<file path="config.mk">
export PLATFORM = asap7
export DESIGN_NAME = seq_deserializer_flat
export DESIGN_NICKNAME = d
export VERILOG_FILES = /design/src/rtl/seq_deserializer_if.sv /design/src/rtl/seq_deserializer.sv /design/src/flat_wrapper.sv
export SDC_FILE = /design/constraint.sdc
export NUM_CORES = 1
export LEC_CHECK = 0
export ABC_AREA = 1
export BUFFER_PORTS_ARGS = -buffer_cell BUFx2_ASAP7_75t_R
export CORE_MARGIN = 0.75
export CORE_UTILIZATION = 32
export CORNER = TC
export CTS_CLUSTER_SIZE = 20
export DETAILED_ROUTE_END_ITERATION = 6
export PLACE_DENSITY_LB_ADDON = 0.25
export SKIP_CTS_REPAIR_TIMING = 1
export SYNTH_ARGS = -nofsm -noshare
export SYNTH_HDL_FRONTEND = slang
export SYNTH_SLANG_ARGS = --single-unit
</file>
<file path="constraint.sdc">
# times in ps, capacitances in fF
create_clock -name clk -period 370 [get_ports clk]
set_clock_uncertainty 10 [all_clocks]
set_input_delay 18.5 -clock clk [delete_from_list [all_inputs] [get_ports clk]]
set_output_delay 18.5 -clock clk [all_outputs]
set_load 5 [all_outputs]
</file>
<file path="src/rtl/seq_deserializer_if.sv">
// Bus bundle for seq_deserializer: two serial input lanes with shared framing,
// plus the parallel word-pair valid/ready output and status flags.
interface seq_deserializer_if #(
  parameter int WIDTH = 32
);
  logic             start;
  logic             bit_valid;
  logic             in_bit1;
  logic             in_bit2;
  logic             out_ready;
  logic [WIDTH-1:0] out1;
  logic [WIDTH-1:0] out2;
  logic             out_valid;
  logic             busy;
  logic             overrun;
  logic [1:0]       parity_err;

  modport slave (
    input  start, bit_valid, in_bit1, in_bit2, out_ready,
    output out1, out2, out_valid, busy, overrun, parity_err
  );

  modport master (
    output start, bit_valid, in_bit1, in_bit2, out_ready,
    input  out1, out2, out_valid, busy, overrun, parity_err
  );
endinterface

</file>
<file path="src/rtl/seq_deserializer.sv">
// Dual-lane serial-to-parallel receiver with valid/ready word-pair output.
// Optional per-lane even-parity bit enabled by defining SEQ_DESER_PARITY_EN.
module seq_deserializer #(
  parameter int WIDTH     = 32,
  parameter bit MSB_FIRST = 1'b1
) (
  input  logic              clk,
  input  logic              reset,
  seq_deserializer_if.slave bus
);

  localparam int               CNT_W     = $clog2(WIDTH + 1);
  localparam logic [CNT_W-1:0] LAST_DATA = CNT_W'(WIDTH - 1);
  localparam logic [CNT_W-1:0] CNT_ONE   = CNT_W'(1);

  typedef enum logic [1:0] {
    IDLE  = 2'd0,
    SHIFT = 2'd1,
    HOLD  = 2'd2
  } state_e;

  state_e           state_q, state_d;
  logic [CNT_W-1:0] cnt_q, cnt_d;
  logic [WIDTH-1:0] sh1_q, sh1_d, sh2_q, sh2_d;
  logic [WIDTH-1:0] out1_q, out1_d, out2_q, out2_d;
  logic             overrun_q, overrun_d;
  logic [WIDTH-1:0] sh1_nx, sh2_nx;
`ifdef SEQ_DESER_PARITY_EN
  localparam logic [CNT_W-1:0] PARITY_POS = CNT_W'(WIDTH);
  logic [1:0]       perr_q, perr_d;
`endif

  // Shift registers with the current lane bits folded in at the entry end.
  always_comb begin
    if (MSB_FIRST) begin
      sh1_nx = {sh1_q[WIDTH-2:0], bus.in_bit1};
      sh2_nx = {sh2_q[WIDTH-2:0], bus.in_bit2};
    end else begin
      sh1_nx = {bus.in_bit1, sh1_q[WIDTH-1:1]};
      sh2_nx = {bus.in_bit2, sh2_q[WIDTH-1:1]};
    end
  end

  always_comb begin
    // NOTE: every _d gets a hold default before the case so no path leaves
    // a combinational output unassigned, which would infer a latch.
    state_d   = state_q;
    cnt_d     = cnt_q;
    sh1_d     = sh1_q;
    sh2_d     = sh2_q;
    out1_d    = out1_q;
    out2_d    = out2_q;
    overrun_d = overrun_q;
`ifdef SEQ_DESER_PARITY_EN
    perr_d    = perr_q;
`endif

    unique case (state_q)
      IDLE: begin
        if (bus.start) begin
          state_d   = SHIFT;
          cnt_d     = '0;
          sh1_d     = '0;
          sh2_d     = '0;
          overrun_d = 1'b0;
        end
      end

      SHIFT: begin
        if (bus.start) begin
          // Restart wins over any bit presented in the same cycle.
          cnt_d     = '0;
          sh1_d     = '0;
          sh2_d     = '0;
          overrun_d = 1'b0;
        end else if (bus.bit_valid) begin
`ifdef SEQ_DESER_PARITY_EN
          if (cnt_q == PARITY_POS) begin
            state_d = HOLD;
            cnt_d   = '0;
            out1_d  = sh1_q;
            out2_d  = sh2_q;
            perr_d  = {(^sh2_q) ^ bus.in_bit2, (^sh1_q) ^ bus.in_bit1};
          end else begin
            sh1_d = sh1_nx;
            sh2_d = sh2_nx;
            cnt_d = cnt_q + CNT_ONE;
          end
`else
          sh1_d = sh1_nx;
          sh2_d = sh2_nx;
          if (cnt_q == LAST_DATA) begin
            state_d = HOLD;
            cnt_d   = '0;
            out1_d  = sh1_nx;
            out2_d  = sh2_nx;
          end else begin
            cnt_d = cnt_q + CNT_ONE;
          end
`endif
        end
      end

      HOLD: begin
        if (bus.bit_valid) begin
          overrun_d = 1'b1;
        end
        if (bus.out_ready) begin
          if (bus.start) begin
            state_d   = SHIFT;
            cnt_d     = '0;
            sh1_d     = '0;
            sh2_d     = '0;
            overrun_d = 1'b0;
          end else begin
            state_d = IDLE;
          end
        end
      end

      default: state_d = IDLE;
    endcase
  end

  // NOTE: state registers use non-blocking assignments so every flop samples
  // pre-edge values regardless of statement order.
  always_ff @(posedge clk or negedge reset) begin
    if (!reset) begin
      state_q   <= IDLE;
      cnt_q     <= '0;
      sh1_q     <= '0;
      sh2_q     <= '0;
      out1_q    <= '0;
      out2_q    <= '0;
      overrun_q <= 1'b0;
    end else begin
      state_q   <= state_d;
      cnt_q     <= cnt_d;
      sh1_q     <= sh1_d;
      sh2_q     <= sh2_d;
      out1_q    <= out1_d;
      out2_q    <= out2_d;
      overrun_q <= overrun_d;
    end
  end

`ifdef SEQ_DESER_PARITY_EN
  always_ff @(posedge clk or negedge reset) begin
    if (!reset) begin
      perr_q <= 2'b00;
    end else begin
      perr_q <= perr_d;
    end
  end
  assign bus.parity_err = perr_q;
`else
  assign bus.parity_err = 2'b00;
`endif

  assign bus.out1      = out1_q;
  assign bus.out2      = out2_q;
  assign bus.out_valid = (state_q == HOLD);
  assign bus.busy      = (state_q == SHIFT);
  assign bus.overrun   = overrun_q;

endmodule

</file>
<file path="src/flat_wrapper.sv">
// flat-port wrapper written by rule: the top's interface ports become plain ports
module seq_deserializer_flat 
#(
  parameter int WIDTH     = 32,
  parameter bit MSB_FIRST = 1'b1
)
  (clk, reset, bus_start, bus_bit_valid, bus_in_bit1, bus_in_bit2, bus_out_ready, bus_out1, bus_out2, bus_out_valid, bus_busy, bus_overrun, bus_parity_err);
  seq_deserializer_if #(.WIDTH(WIDTH)) bus_i ();
  input  logic clk;
  input  logic reset;
  input wire logic [$bits(bus_i.start)-1:0] bus_start;
  input wire logic [$bits(bus_i.bit_valid)-1:0] bus_bit_valid;
  input wire logic [$bits(bus_i.in_bit1)-1:0] bus_in_bit1;
  input wire logic [$bits(bus_i.in_bit2)-1:0] bus_in_bit2;
  input wire logic [$bits(bus_i.out_ready)-1:0] bus_out_ready;
  output wire logic [$bits(bus_i.out1)-1:0] bus_out1;
  output wire logic [$bits(bus_i.out2)-1:0] bus_out2;
  output wire logic [$bits(bus_i.out_valid)-1:0] bus_out_valid;
  output wire logic [$bits(bus_i.busy)-1:0] bus_busy;
  output wire logic [$bits(bus_i.overrun)-1:0] bus_overrun;
  output wire logic [$bits(bus_i.parity_err)-1:0] bus_parity_err;
  assign bus_i.start = bus_start;
  assign bus_i.bit_valid = bus_bit_valid;
  assign bus_i.in_bit1 = bus_in_bit1;
  assign bus_i.in_bit2 = bus_in_bit2;
  assign bus_i.out_ready = bus_out_ready;
  assign bus_out1 = bus_i.out1;
  assign bus_out2 = bus_i.out2;
  assign bus_out_valid = bus_i.out_valid;
  assign bus_busy = bus_i.busy;
  assign bus_overrun = bus_i.overrun;
  assign bus_parity_err = bus_i.parity_err;
  seq_deserializer #(.WIDTH(WIDTH), .MSB_FIRST(MSB_FIRST)) u_core (.clk(clk), .reset(reset), .bus(bus_i));
endmodule
</file>
==> flow_metrics.py, run 1 <==
metrics = {
    "detailed_routing": {
        "vias": 6589,
        "number_of_nets_with_antenna_violations_after_detailed_routing": 0,
        "first_pass_iters": 3,
        "drc": 0,
        "drt_iter0_markers": 191,
        "wirelength_um": 1960,
        "routed_via_density": 6.251,
        "post_drt_wl_per_cell_um": 1.860,
    },
    "logic_synthesis": {
        "yosysWarningCount": 1,
        "yosys_most_used_dff": "DFFASRHQNx1",
        "syn_area_per_cell_um2": 0.1505,
        "register_area_share_after_synthesis": 0.4887,
        "yosys.cell_count.top_type": "INVx1",
        "async_flop_share": 1.000,
        "yosys.area.top_type_share": 0.4887,
        "mappedNetlistArea_um2": 104.7,
        "netlist.top_cell.by_area": "DFFASRHQNx1",
        "synth.area.top_cells": "DFFASRHQNx1, NOR3x1, AOI21x1, OAI21x1, NOR2x1",
        "synth.distinct_cells": 22,
        "post_synth_inst_count": 696,
        "synth_seq_cells": 135,
        "synth.cells.most_frequent": "INVx1, DFFASRHQNx1, AOI21x1, NOR2x1, NOR3x1",
    },
    "worst_hold_path": {
        "holdCritPathClass": "input port to async pin",
    },
    "sta": {
        "fin_crit_sh": 0.9240,
        "hold_violations": 0,
        "finalCriticalPeriod_ps": 341.9,
        "slew-limit-headroom": 0.5024,
        "setup_viol": 0,
        "timing_max_transition_violations_final": 0,
        "upper_clock_frequency_limit_ghz": 2.925,
        "max_slew.worst_pin.slew_ps": 159.2,
        "grt_setup_unrepaired": "no",
    },
    "critical_path": {
        "crit_buf_inv": 4,
        "cp_top_family": "buffers and inverters",
        "arrival_ps": 313,
        "regToRegSetupSlack_ps": 36,
        "worstPathRequired_ps": 342,
        "slowest_stage": "DFFASRHQNx1",
        "critical_path_max_stage_delay_ps": 72,
        "setup.worst_path.end_class": "output pin",
        "setup.worst_path.class": "flip-flop to output pin",
        "number_of_cells_traversed_by_the_worst_register_to_register_path": 6,
        "worst_r2r_endpoint": "u_core.sh1_q[10]$_DFFE_PN0P_",
        "maximum_fanout_encountered_on_the_critical_timing_path": 62,
        "r2r-start": "u_core.state_q[1]$_DFFE_PN0P_",
        "path_cells": "INVx2 -> NAND2x2 -> BUFx10 -> INVx1 -> BUFx2",
        "start_kind": "flip-flop",
    },
    "finish": {
        "drive_above_1_share": 0.1714,
        "fin_util": 0.3848,
        "final_cell_count_no_fill": 1054,
        "final_net_count": 916,
        "layout-area-overhead-vs-synth_pct": 18.11,
        "insertedDiodeCount": 0,
    },
    "floorplan": {
        "fp-row-count": 66,
        "die_width_um": 19.59,
        "floorplan.initialDensity": 0.3258,
        "placeableCoreArea_um2": 321.4,
        "boundaryPins": 76,
        "die_area_um2": 383.7,
        "die-height_um": 19.59,
    },
    "place": {
        "place.gp.congestion": 0.5197,
        "numPlacedInstances": 998,
        "detailedPlacementHpwl_um": 1239,
        "place.port_buffers": 73,
    },
    "grt": {
        "pin_count_of_the_biggest_net_entering_global_routing": 64,
        "gr-total-overflow": 0,
        "grt_pass1_wl_um": 3105,
        "grt_pass1_vias": 5920,
        "overall_fraction_of_global_route_tracks_in_use": 0.06298,
    },
    "power_and_ir_drop": {
        "power_density_over_the_cells_mw_per_mm2": 6285,
        "static-leakage-power_uw": 0.08783,
        "power.ir.vdd_worst_mv": 2.585,
    },
    "cts": {
        "cts-buffers-inserted": 17,
        "root_buffer": "BUFx4",
        "clock_sink_count": 135,
        "clk-insertion-delay-late_ps": 85,
        "tritoncts": "done",
        "htree_num_levels": 4,
        "path_clk_slew_ps": 16,
        "max-clock-path-buffers": 2,
    },
    "flow_run": {
        "timing.max_cap.violations": 0,
    },
    "run_status": {
        "status": "completed",
    },
}
## worst register-to-register path, delay by kind of cell, from the launching register on
kind,cells,stage delay (ps)
AO/OA/AOI/OAI,2,58
AND/OR/NAND/NOR,1,35
flip-flops,1,84
buffers and inverters,3,124
## flip-flops by register name (all words and copies together), names as in the netlist
register            flops
u_core.state_q          2
u_core.sh2_q           31
u_core.sh1_q           31
u_core.bus.overrun      1
u_core.cnt_q            6
u_core.bus.out2        32
u_core.bus.out1        32
## per-layer routing
layer,share of wire,vias up,GRT usage,wire length (um)
M1,-,2525,-,-
M2,0.43,3740,0.1522,833
M3,0.49,267,0.1197,954
M4,0.061,57,0.01917,119
M5,0.027,0,0.01840,53
M6,0,0,0,0
M7,0,-,0,0
## cell type report
cell class,instances,area [um^2]
tie cells,137,5.992
inverters,140,6.255
fillers,1665,197.7
repair buffers,115,9.273
flip-flops and latches,135,51.18
clock inverters,8,0.7144
well taps,132,3.849
multi-input cells,363,41.84
clock buffers,24,4.578
## how the worst max path moves through the flow
stage / slack [ps] / end / depth (start not counted) / startpoint
after floorplan: 92 / u_core.bus.out2[0]$_DFFE_PN0P_ / 7 / u_core.state_q[0]$_DFFE_PN0P_
after global routing: 5 / bus_busy / 5 / u_core.state_q[0]$_DFFE_PN0P_
final: 28 / bus_busy / 5 / u_core.state_q[0]$_DFFE_PN0P_
after detailed placement: 32 / u_core.sh1_q[7]$_DFFE_PN0P_ / 6 / u_core.state_q[1]$_DFFE_PN0P_
after global placement: 35 / u_core.sh1_q[7]$_DFFE_PN0P_ / 6 / u_core.state_q[1]$_DFFE_PN0P_
after CTS: -40 / bus_busy / 4 / u_core.state_q[1]$_DFFE_PN0P_
## logic make-up (layout without fill, tap and decap cells)
family	Yosys count	count (layout)	synth area share
buf+inv	196	287	0.1108
flops	135	135	0.4887
other cells	2	137	0.0008354
compound gates	145	145	0.1600
simple gates	218	218	0.2396
## power breakdown
part | switching [uW] | internal [uW] | total (uW) | leakage [uW]
sequential | 6.76 | 245 | 252 | 0.0191
combinational | 60.9 | 17.3 | 78.3 | 0.0611
clock | 185 | 262 | 447 | 0.00758
total | 252 | 525 | 777 | 0.0878
## cells in the final DEF (no fill, tap or decap)
cell         instances
AND2x2               2
AO21x1               5
AOI21x1             76
BUFx10              20
BUFx2               96
BUFx3               10
BUFx4                2
BUFx6f               8
BUFx8                3
DFFASRHQNx1        135
INVx1              135
INVx2                2
INVx3                5
INVx4                3
INVx5                2
INVx6                1
NAND2x1              8
NAND2x2              1
NAND3x1              2
NOR2x1              76
NOR2x2               2
NOR3x1              66
OA21x2               1
OAI21x1             63
OR4x1               61
TIEHIx1            135
TIELOx1              2
## per-stage QoR
stage | hold WS [ps] | area (um^2) | total power [uW] | setup slack [ps] | setup TNS (ps)
2_1_floorplan | -12.66 | 110.6 | 319.3 | 91.62 | 0
3_3_place_gp | 27.77 | 116.5 | 330.9 | 34.86 | 0
3_5_place_dp | 28.25 | 116.5 | 330.9 | 31.69 | 0
4_1_cts | -63.04 | 121.8 | 777.4 | -40.42 | -40.42
5_1_grt | 3.335 | 123.7 | 802.7 | 4.662 | 0
6_report | 3.971 | 123.7 | 777.3 | 28.12 | 0
Note: power is estimated with default switching activity, not from simulation.
==> run 2, diff against run 1 <==
==> constraint.sdc (replaced) <==
# times in ps, capacitances in fF
create_clock -name clk -period 370 [get_ports clk]
set_clock_uncertainty 10 [all_clocks]
set_input_delay 37 -clock clk [delete_from_list [all_inputs] [get_ports clk]]
set_output_delay 37 -clock clk [all_outputs]
set_load 5 [all_outputs]
==> run 2 against run 1 <==
  * The run now ends with negative setup slack unresolved
  * Flip-flop and latch count is the same
  * Critical path depth is the same
  * Via count shrank 1.0%
  * Global-route usage is essentially flat
  * Cell count shrank 0.66%
  * Critical path type unchanged
  * Largest cell class unchanged
  * Highest routed layer unchanged
==> flow_metrics.py, run 2 (same netlist as run 1, synthesis figures left out) <==
metrics = {
    "place": {
        "detailedPlacementHpwl_um": 1260,
        "place.gp.congestion": 0.5244,
        "pre_cts_slack_ps": 30.05,
        "numPlacedInstances": 999,
        "place.port_buffers": 73,
    },
    "cts": {
        "htree_num_levels": 4,
        "clk-insertion-delay-late_ps": 86,
        "root_buffer": "BUFx4",
        "tritoncts": "done",
        "path_clk_slew_ps": 16,
        "cts-buffers-inserted": 17,
        "clock_sink_count": 135,
        "max-clock-path-buffers": 2,
    },
    "floorplan": {
        "die_area_um2": 383.7,
        "die_width_um": 19.59,
        "placeableCoreArea_um2": 321.4,
        "boundaryPins": 76,
        "floorplan.initialDensity": 0.3258,
        "die-height_um": 19.59,
        "fp-row-count": 66,
    },
    "critical_path": {
        "setup.worst_path.class": "flip-flop to output pin",
        "start_kind": "flip-flop",
        "r2r-start": "u_core.state_q[1]$_DFFE_PN0P_",
        "arrival_ps": 334,
        "worstPathRequired_ps": 323,
        "regToRegSetupSlack_ps": 29,
        "number_of_cells_traversed_by_the_worst_register_to_register_path": 6,
        "setup.worst_path.end_class": "output pin",
        "maximum_fanout_encountered_on_the_critical_timing_path": 62,
        "worst_r2r_endpoint": "u_core.sh1_q[7]$_DFFE_PN0P_",
    },
    "worst_hold_path": {
        "holdCritPathClass": "input port to flip-flop",
        "hold_path.startpoint": "bus_in_bit1",
        "hold_depth": 5,
        "hold_path_end": "u_core.sh1_q[0]$_DFFE_PN0P_",
    },
    "grt": {
        "grt_pass1_wl_um": 3111,
        "m2_track_demand_over_resource": 0.1524,
        "pin_count_of_the_biggest_net_entering_global_routing": 63,
        "global_route.peak_usage_layer": "M2",
        "overall_fraction_of_global_route_tracks_in_use": 0.06302,
        "grt_pass1_vias": 5947,
        "globalRoutem3Util": 0.1206,
        "gr-total-overflow": 0,
        "grt_use_m4": 0.02038,
    },
    "detailed_routing": {
        "wirelength_um": 1957,
        "drt_iter0_markers": 164,
        "first_pass_iters": 3,
        "vias": 6522,
        "number_of_nets_with_antenna_violations_after_detailed_routing": 0,
        "drc": 0,
        "routed_via_density": 6.229,
        "post_drt_wl_per_cell_um": 1.869,
    },
    "power_and_ir_drop": {
        "power_density_over_the_cells_mw_per_mm2": 6071,
        "static-leakage-power_uw": 0.08698,
        "power.ir.vdd_worst_mv": 2.534,
    },
    "run_status": {
        "status": "complete, but fails checks",
        "failing_checks": "negative setup slack",
    },
    "sta": {
        "finalWorstSetupSlack_ps": -11.22,
        "timing_max_transition_violations_final": 0,
        "finalCriticalPeriod_ps": 381.2,
        "hold_violations": 0,
        "slew-limit-headroom": 0.4890,
        "upper_clock_frequency_limit_ghz": 2.623,
        "setup_viol": 1,
        "max_slew.worst_pin.slew_ps": 163.5,
        "grt_setup_unrepaired": "no",
        "fin_crit_sh": 1.030,
    },
    "finish": {
        "final_net_count": 910,
        "final_cell_count_no_fill": 1047,
        "drive_above_1_share": 0.1661,
        "layout-area-overhead-vs-synth_pct": 17.42,
        "final_cell_mix": "DFFASRHQNx1, TIEHIx1, INVx1",
        "insertedDiodeCount": 0,
    },
    "flow_run": {
        "timing.max_cap.violations": 0,
    },
}
-- run 2: worst max-delay path: stages (launching register included) --
cell         delay, ps
DFFASRHQNx1         74
INVx2               27
NAND2x2             17
BUFx10              36
INVx2               31
BUFx2               35
-- run 2: worst max path at each step --
| stage | end | from | slack, ps | cells past startpoint |
|---|---|---|---|---|
| 2_1_floorplan | u_core.bus.out2[0]$_DFFE_PN0P_ | u_core.state_q[0]$_DFFE_PN0P_ | 92 | 7 |
| 4_1_cts | bus_busy | u_core.state_q[1]$_DFFE_PN0P_ | -18 | 4 |
| 3_3_place_gp | u_core.sh1_q[5]$_DFFE_PN0P_ | u_core.state_q[1]$_DFFE_PN0P_ | 34 | 6 |
| 6_report | bus_busy | u_core.state_q[0]$_DFFE_PN0P_ | -11 | 5 |
| 5_1_grt | bus_busy | u_core.state_q[0]$_DFFE_PN0P_ | 4 | 5 |
| 3_5_place_dp | u_core.sh1_q[4]$_DFFE_PN0P_ | u_core.state_q[1]$_DFFE_PN0P_ | 30 | 6 |
-- run 2: routing by layer --
metal / wire (um) / part of all wire / vias up
M2: 873 / 0.45 / 3732
M1: - / - / 2512
M3: 933 / 0.48 / 228
M7: 0 / 0 / -
M4: 105 / 0.054 / 50
M6: 0 / 0 / 0
M5: 45 / 0.023 / 0
-- run 2: power by group --
part	switching (uW)	internal (uW)
Sequential	6.92	245
Combinational	60.6	16.6
Clock	182	235
Total	250	496
-- run 2: cell type report --
cell class                      instances  area (um^2)
Sequential cell                       135        51.18
Tap cell                              132        3.849
Tie cell                              137        5.992
Clock inverter                         10       0.8456
Clock buffer                           21        4.024
Timing Repair Buffer                  109        8.952
Fill cell                            1639        198.4
Multi-Input combinational cell        363        41.84
Inverter                              140        6.269
-- run 2: through the flow --
stage | cell area [um^2] | utilization | hold WS (ps) | TNS [ps] | total power, uW
floorplan | 110.6 | - | 5.837 | 0 | 319.3
global placement | 116.7 | 0.3630 | 46.76 | 0 | 331.6
detailed placement | 116.7 | 0.3630 | 47.94 | 0 | 331.6
CTS | 121.5 | 0.3781 | -35.28 | -17.91 | 749.9
global route | 123.0 | 0.3826 | 0.7149 | 0 | 772.3
finish | 123.0 | 0.3826 | 4.592 | -11.22 | 746.5
